$ cat config.mk
export PLATFORM = ihp-sg13g2
export DESIGN_NAME = fc_param_writer
export DESIGN_NICKNAME = d
export VERILOG_FILES = /design/src/rtl/fc_param_writer.sv
export SDC_FILE = /design/constraint.sdc
export NUM_CORES = 1
export LEC_CHECK = 0
export BUFFER_PORTS_ARGS = -buffer_cell sg13g2_buf_2
export CAP_MARGIN = 15
export CORE_ASPECT_RATIO = 0.8
export CORE_UTILIZATION = 45
export DETAILED_ROUTE_END_ITERATION = 7
export SYNTH_ARGS = -nofsm -noshare
export SYNTH_HDL_FRONTEND = slang
export SYNTH_SLANG_ARGS = --single-unit
$ cat constraint.sdc
create_clock -name clk -period 3.8 [get_ports clk]
set_clock_uncertainty 0.15 [all_clocks]
set_input_delay 0.57 -clock clk [delete_from_list [all_inputs] [get_ports clk]]
set_output_delay 0.57 -clock clk [all_outputs]
set_load 0.03 [all_outputs]
$ cat src/rtl/fc_param_writer.sv
// fc_param_writer: read-modify-write pan/zoom/home updates of the fractcore view words
module fc_param_writer #(
  parameter int          PAN_SHIFT  = 4,
  parameter int          ZOOM_SHIFT = 3,
  parameter logic [31:0] ZOOM_MIN   = 32'h0000_0100,
  parameter logic [31:0] ZOOM_MAX   = 32'h4000_0000,
  parameter logic [31:0] HOME_X     = 32'hFE00_0000,
  parameter logic [31:0] HOME_Y     = 32'h0000_0000,
  parameter logic [31:0] HOME_ZOOM  = 32'h0400_0000
) (
  input  logic        clk,
  input  logic        reset,
  input  logic        cmd_valid,
  input  logic [2:0]  cmd_op,
  output logic        cmd_ready,
  output logic        done,
  output logic        f_memwrite,
  output logic [12:0] addr,
  output logic [31:0] writedata,
  input  logic [31:0] readdata
);
  typedef enum logic [2:0] {IDLE, RD_ZOOM, RD_TGT, WR, WR_H0, WR_H1, WR_H2, DONE} state_t;
  localparam logic signed [33:0] P_MAX = 34'sd2147483647;
  localparam logic signed [33:0] P_MIN = -34'sd2147483648;
  state_t state_q, state_d;
  logic [2:0] op_q, op_d;
  logic [31:0] zoom_q, zoom_d, tgt_q, tgt_d;
  logic [31:0] sh_p, step, sh_z, dz, zin, zout, pan_sat, result;
  logic [32:0] zsum;
  logic signed [33:0] pan_s;
  logic [4:0] tgt_addr, a5;
  always_ff @(posedge clk) begin
    if (reset) begin
      state_q <= IDLE;
      op_q    <= '0;
      zoom_q  <= '0;
      tgt_q   <= '0;
    end else begin
      state_q <= state_d;
      op_q    <= op_d;
      zoom_q  <= zoom_d;
      tgt_q   <= tgt_d;
    end
  end
  always_comb begin
    state_d = state_q;
    op_d    = op_q;
    zoom_d  = zoom_q;
    tgt_d   = tgt_q;
    unique case (state_q)
      IDLE: if (cmd_valid) begin
        op_d    = cmd_op;
        state_d = cmd_op == 3'd6 ? WR_H0 : cmd_op == 3'd7 ? DONE : RD_ZOOM;
      end
      RD_ZOOM: begin
        zoom_d  = readdata;
        state_d = RD_TGT;
      end
      RD_TGT: begin
        tgt_d   = readdata;
        state_d = WR;
      end
      WR:      state_d = DONE;
      WR_H0:   state_d = WR_H1;
      WR_H1:   state_d = WR_H2;
      WR_H2:   state_d = DONE;
      DONE:    state_d = IDLE;
      default: state_d = IDLE;
    endcase
  end
  always_comb begin
    sh_p     = zoom_q >> PAN_SHIFT;
    step     = sh_p == '0 ? 32'd1 : sh_p;
    sh_z     = zoom_q >> ZOOM_SHIFT;
    dz       = sh_z == '0 ? 32'd1 : sh_z;
    pan_s    = op_q[0] ? $signed({{2{tgt_q[31]}}, tgt_q}) + $signed({2'b00, step})
                       : $signed({{2{tgt_q[31]}}, tgt_q}) - $signed({2'b00, step});
    pan_sat  = pan_s > P_MAX ? 32'h7FFF_FFFF : pan_s < P_MIN ? 32'h8000_0000 : pan_s[31:0];
    zin      = (zoom_q < dz || (zoom_q - dz) < ZOOM_MIN) ? ZOOM_MIN : zoom_q - dz;
    zsum     = {1'b0, zoom_q} + {1'b0, dz};
    zout     = (zsum[32] || zsum[31:0] > ZOOM_MAX) ? ZOOM_MAX : zsum[31:0];
    result   = op_q[2] ? (op_q[0] ? zout : zin) : pan_sat;
    tgt_addr = op_q[2:1] == 2'd0 ? 5'h1F : op_q[2:1] == 2'd1 ? 5'h1E : 5'h1D;
    a5       = state_q == RD_ZOOM ? 5'h1D :
               (state_q == RD_TGT || state_q == WR) ? tgt_addr :
               state_q == WR_H0 ? 5'h1F :
               state_q == WR_H1 ? 5'h1E :
               state_q == WR_H2 ? 5'h1D : 5'h00;
    addr       = {8'd0, a5};
    writedata  = state_q == WR    ? result :
                 state_q == WR_H0 ? HOME_X :
                 state_q == WR_H1 ? HOME_Y :
                 state_q == WR_H2 ? HOME_ZOOM : 32'd0;
    f_memwrite = state_q == WR || state_q == WR_H0 || state_q == WR_H1 || state_q == WR_H2;
    cmd_ready  = state_q == IDLE;
    done       = state_q == DONE;
  end
endmodule

==> flow_metrics.tcl, run 1 <==
set metrics [dict create \
    cts_tree "built" \
    taps 0 \
    drc_errors 0 \
    hold-path-cell-count 2 \
    utilization_pct 57.3 \
    drv_fanout 1 \
    cts.sinks 70 \
    h-tree-depth 4 \
    grt_max_degree 17 \
    synthCells 1845 \
    clk_pin_slew_ns 0.03 \
    status "complete, but fails checks" \
    antenna_found_initial 0 \
    yosys-mux-area-fraction_pct 0.872 \
    clk_latency_ns 0.29 \
    ys_seq_area_share_pct 16.5 \
    grt_pass1_vias 14200 \
    globalRouteOverflowTotal 0 \
    start_util_pct 45.9 \
    io_buffers 77 \
    final-seq-area_sq_um 3440 \
    pre_cts_ws_ns -0.227 \
    hold_class "reg2reg" \
    metal4_length_mm 4.52 \
    die_h_um 227 \
    die_area_sq_um 62600 \
    synth_seq_cells 70 \
    clock_path_buffers 2 \
    vias_per_cell 6.34 \
    slew_headroom_pct 82.8 \
    synth-compound-area-share_pct 24.3 \
    reg2reg_depth 7 \
    n_antenna_cell 0 \
    ys_types 39 \
    critPathRequiredTime_ns 3.08 \
    ant_nets 0 \
    cpMostUsedCell "buf_2" \
    worst_slack_ns -0.398 \
    routed_wl_mm 63.3 \
    area_growth_pct 24.9 \
    synth_xor_area_share_pct 9.14 \
    fmax_mhz 238 \
    critPathMaxStageDelay_ns 0.19 \
    multiInputGateArea_sq_um 15000 \
    placedCellCount 2208 \
    rsz0062_at_grt "yes" \
    slowest_stage "o21ai_1" \
    violations "max-fanout violations, negative setup slack" \
    cts_root_buf "buf_8" \
    wl_per_cell_um 27.0 \
    vdd_drop_max_mv 6.69 \
    first_iter_violations 1211 \
    period_needed_ns 4.20 \
    yosys.area_share.simple_pct 36.7 \
    grt_pass1_wl_mm 94.7 \
    coreArea_sq_um 45400 \
    drive_above_1_share_pct 13.6 \
    post-route-period-util_pct 110 \
    fillers 2711 \
    setup_viol 32 \
    place_area_sq_um 23400 \
    cap_viol_max_count 0 \
    crit_type "reg2out" \
    cp-end-kind "output pin" \
    ioPinCount 86 \
    finalHoldViolCount 0 \
    avgSynthCellArea_sq_um 11.3 \
    start_kind "flip-flop" \
    cts_buffers 17 \
    gp_congestion 0.585 \
    synth_comb_area_leader "simple AND/OR/NAND/NOR gates" \
    dr.pass1.iters 5 \
    grt_use_total_pct 12.8 \
    yosysWarnings 1 \
    finalNonFillerCells 2346 \
    slew_violations 0 \
    post-route-cell-area_sq_um 26000 \
    total_power_mw 5.55 \
    chipWidth_um 275 \
    num-nets-final 2376 \
    wl_metal3_mm 31.3 \
    tightest_slew_ns 0.431 \
    rows 50 \
    worstPathArrival_ns 3.48 \
    cellLeakagePower_nw 1340 \
    dp_hpwl_mm 51.8 \
    metal2Wirelength_mm 27.1 \
    synth_area_sq_um 20800 \
    dr_total_vias 14900 \
    crit_fanout 4 \
    pwr_density_cell_nw_per_um2 214 \
]
-- final timing paths --
check,slack (ns),from,to
setup reg to reg,1.94,state_q[1],tgt_q[9]
setup / recovery,-0.40,zoom_q[31],writedata[29]
hold reg to reg,0.15,op_q[1],op_q[1]
hold / removal,0.15,op_q[1],op_q[1]
-- layer usage --
metal   vias to the layer above  share of wire (%)  track usage, %
Metal1                     7303                  -               -
Metal2                     6731                 43            27.7
Metal3                      793                 49            23.1
Metal4                       40                7.1           0.521
Metal5                        -               0.65           0.169
-- cell type report --
class | count | area share, %
multi-input combinational | 1472 | 57.9
timing repair buffer | 644 | 22.4
sequential | 70 | 13.2
clock buffer | 17 | 2.88
tie | 78 | 2.18
inverter | 55 | 1.16
clock inverter | 10 | 0.209
-- cell usage in the layout (no fill, tap or decap), types with 67 or more instances in the layout --
cell | netlist | routed
xnor2_1 | 101 | 101
a21oi_1 | 202 | 182
a221oi_1 | 70 | 70
tiehi | 1 | 70
nand3_1 | 67 | 67
nor2_1 | 148 | 144
buf_1 | 161 | 450
nand2_1 | 262 | 260
o21ai_1 | 129 | 129
buf_2 | 49 | 134
-- power by group --
| part | switching, mW | internal (mW) | total (mW) |
|---|---|---|---|
| combinational | 2.01 | 1.51 | 3.51 |
| clock | 0.261 | 0.637 | 0.899 |
| sequential | 0.0525 | 1.09 | 1.14 |
| total | 2.32 | 3.23 | 5.55 |
-- stage by stage --
| stage | setup TNS (ns) | hold slack [ns] |
|---|---|---|
| after floorplan | 0 | 0.128 |
| after global placement | -0.751 | 0.135 |
| after detailed placement | -2.56 | 0.142 |
| after CTS | -8.93 | 0.150 |
| after global routing | -16.22 | 0.161 |
| final | -9.70 | 0.148 |
-- what timing repair did --
action	in CTS	in global routing
cloned	0	0
endpoints found under the setup margin	32	32
hold buffers	0	0
setup buffers	50	65
pin swaps	57	76
gates resized for setup	82	77
endpoints found under the hold margin	0	0
-- registers in the layout, summed over array words and instances (netlist names) --
name and count:
tgt_q 32, zoom_q 32, op_q 3, state_q 3
-- synth_stat cells --
| cell type | n | area (sq um) |
|---|---|---|
| buf_2 | 49 | 445 |
| nor2b_1 | 44 | 399 |
| nand2_2 | 4 | 43.5 |
| a21o_1 | 46 | 584 |
| or4_1 | 11 | 160 |
| buf_1 | 161 | 1170 |
| a22oi_1 | 20 | 217 |
| nand2b_1 | 42 | 381 |
| buf_4 | 21 | 305 |
| buf_16 | 1 | 45.4 |
| nor4_1 | 23 | 250 |
| or2_1 | 20 | 181 |
| nand3_1 | 67 | 608 |
| nor4_2 | 7 | 152 |
| and3_2 | 1 | 12.7 |
| tiehi | 1 | 7.26 |
| nand4_1 | 27 | 294 |
| inv_2 | 1 | 7.26 |
| a221oi_1 | 70 | 1020 |
| inv_1 | 54 | 294 |
| tielo | 1 | 7.26 |
| nand3b_1 | 13 | 165 |
| a21oi_1 | 202 | 1830 |
| and4_1 | 12 | 174 |
| xnor2_1 | 101 | 1470 |
| buf_8 | 14 | 330 |
| and2_1 | 32 | 290 |
| nor2_2 | 1 | 10.9 |
| xor2_1 | 30 | 435 |
| mux2_1 | 10 | 181 |
| nor3_1 | 72 | 653 |
| nand2_1 | 262 | 1900 |
| or3_1 | 12 | 152 |
| dfrbpq_1 | 70 | 3430 |
| nor2_1 | 148 | 1070 |
| o21ai_1 | 129 | 1170 |
| nor3_2 | 28 | 457 |
| and3_1 | 22 | 279 |
| a21oi_2 | 16 | 232 |
-- logic make-up after synthesis --
family	after synthesis
and+or+nand+nor	848
AOI/OAI and AO/OA	483
buffers and inverters	301
xor gates and xnor gates	131
DFF	70
muxes	10
other	2
-- worst max-delay path, delay by kind of cell (launching register included) --
kind                   cells  cell delay, ns
flip-flops                 1            0.18
buffers and inverters     10            1.13
AND/OR/NAND/NOR            6            0.77
AO/OA/AOI/OAI              9            1.09
Note: power is estimated with default switching activity, not from simulation.
==> run 2: changes to the inputs <==
Settings changed: CORE_UTILIZATION 45 to 65, PLACE_DENSITY set to 0.84.
==> flow_metrics.tcl, run 2 (synthesis gave the netlist of run 1 again) <==
set metrics [dict create \
    status "complete, but fails checks" \
    violations "max-fanout violations, negative setup slack" \
    finalNonFillerCells 2286 \
    start_util_pct 67.3 \
    ctsHoldBuffers 0 \
    worst_slack_ns -0.738 \
    slowest_stage "nor4_2" \
    hold-path-cell-count 2 \
    globalRouteOverflowTotal 0 \
    chipWidth_um 235 \
    fmax_mhz 220 \
    clock_path_buffers 2 \
    vias_per_cell 8.04 \
    final_common_cell "buf_1" \
    period_needed_ns 4.54 \
    hp-start "op_q[1]" \
    n_antenna_cell 0 \
    layout_common_cells "395 x buf_1, 256 x nand2_1, 180 x a21oi_1, 146 x nor2_1, 129 x o21ai_1" \
    grt_pass1_vias 15700 \
    post-route-cell-area_sq_um 25800 \
    tightest_slew_ns 0.473 \
    area_growth_pct 23.9 \
    crit_type "reg2out" \
    cp-end-kind "output pin" \
    total_power_mw 5.96 \
    drv_fanout 1 \
    highest_layer "Metal5" \
    cts_tree "built" \
    worstPathArrival_ns 3.82 \
    cellLeakagePower_nw 564 \
    swShare_pct 45.9 \
    placedCellCount 2086 \
    rsz0062_at_grt "yes" \
    ioPinCount 86 \
    p_sw_mw 2.73 \
    post-route-period-util_pct 119 \
    coreArea_sq_um 30900 \
    metal2Wirelength_mm 28.6 \
    pre_cts_ws_ns -0.195 \
    cts.sinks 70 \
    crit_cells 20 \
    grt_max_degree 17 \
    p_clk_share_pct 15.9 \
    setup_viol 32 \
    reg2reg_depth 7 \
    reg2reg_slack_ns 1.62 \
    h-tree-depth 4 \
    die_area_sq_um 45900 \
    r2r_end "tgt_q[5]" \
    taps 0 \
    hold_path_end "op_q[1]" \
    crit_fanout 7 \
    top_regs "tgt_q: 32 flops, zoom_q: 32 flops" \
    finalHoldViolCount 0 \
    cts_buffers 17 \
    antenna_found_initial 0 \
    seq_power_share_pct 19.4 \
    start_kind "flip-flop" \
    critical_path_buf_inv_count 5 \
    slew_headroom_pct 81.2 \
    hold_class "reg2reg" \
    ant_nets 0 \
    cap_viol_max_count 0 \
    p_comb_share_pct 64.7 \
    gp_congestion 0.622 \
    dr_total_vias 18400 \
    first_iter_violations 3169 \
    die_h_um 195 \
    critPathMaxStageDelay_ns 0.27 \
    wl_per_cell_um 36.5 \
    dp_hpwl_mm 48.9 \
    r2r-start "state_q[1]" \
    io_buffers 77 \
    pwr_density_cell_nw_per_um2 231 \
    grt_pass1_wl_mm 112 \
    num-nets-final 2316 \
    dr.pass1.iters 7 \
    cpMostUsedCell "o21ai_1" \
    place_area_sq_um 22400 \
    grt_use_total_pct 20.8 \
    critical-path-top-delay-family "compound AO/OA/AOI/OAI gates" \
    cts_root_buf "buf_8" \
    slew_violations 0 \
    p_int_mw 3.23 \
    rows 41 \
    utilization_pct 83.4 \
    wl_metal3_mm 32.5 \
    metal4_length_mm 19.2 \
    critPathRequiredTime_ns 3.08 \
    drc_errors 0 \
    drive_above_1_share_pct 14.4 \
    clk_pin_slew_ns 0.03 \
    vdd_drop_max_mv 8.73 \
    clk_latency_ns 0.29 \
    crit_path_cell_trace "nor4_2, nand4_1, buf_2, buf_1, o21ai_1, buf_2, nand2_2, a221oi_1, buf_1, nand3b_1, a21o_1, and4_1, o21ai_1, a21oi_2, a21o_1, o21ai_1, xnor2_1, a21oi_2, nor3_2, buf_8" \
    routed_wl_mm 83.4 \
    cp-startpoint "zoom_q[20]" \
]
-- run 2: cell count changes in the layout (fill, tap and decap cells not counted), sizes merged --
cell | before | now
buf | 661 | 601
-- run 2: repair_timing --
item / CTS / global route
endpoints found under the setup margin: 32 / 32
gates cloned: 0 / 0
setup buffers: 134 / 54
hold endpoints to repair: 0 / 0
resized for setup: 123 / 73
pin swaps: 100 / 85
-- run 2: stage by stage --
| stage | TNS, ns | hold WS (ns) |
|---|---|---|
| floorplan | 0 | 0.128 |
| global placement | -1.30 | 0.138 |
| detailed placement | -2.42 | 0.147 |
| CTS | -6.89 | 0.164 |
| global route | -22.64 | 0.195 |
| finish | -21.76 | 0.183 |
-- run 2: cell type report --
type	instances	area, sq um
multi-input cells	1472	15100
tie cells	78	566
inverters	55	301
repair buffers	584	5590
clock inverters	10	54.4
fillers	1024	5150
flip-flops and latches	70	3450
clock buffers	17	749
-- run 2: metal layers --
metal	global-route usage [%]	up-vias
Metal3	32.3	2792
Metal2	45.3	7959
Metal4	6.30	454
Metal1	-	7172
Metal5	0.813	-
-- run 2: worst register-to-register path: cells and delay by family, from the launching register on --
kind | cells | stage delay [ns]
compound gates | 1 | 0.15
buf+inv | 3 | 0.67
flops | 1 | 0.30
simple gates | 3 | 0.77
-- run 2: worst max-delay path by stage --
stage | to
floorplan | writedata[5]
global placement | writedata[1]
detailed placement | writedata[1]
CTS | writedata[28]
global route | writedata[13]
finish | writedata[12]
-- run 2: power by group through the flow --
stage          sequential, mW  clock [mW]  combinational (mW)
6_report                 1.16       0.949                3.86
5_1_grt                  1.16       0.970                3.96
4_1_cts                  1.14       0.911                3.26
3_5_place_dp             1.14           0                2.89
3_3_place_gp             1.14           0                2.82
2_1_floorplan            1.10           0                2.16
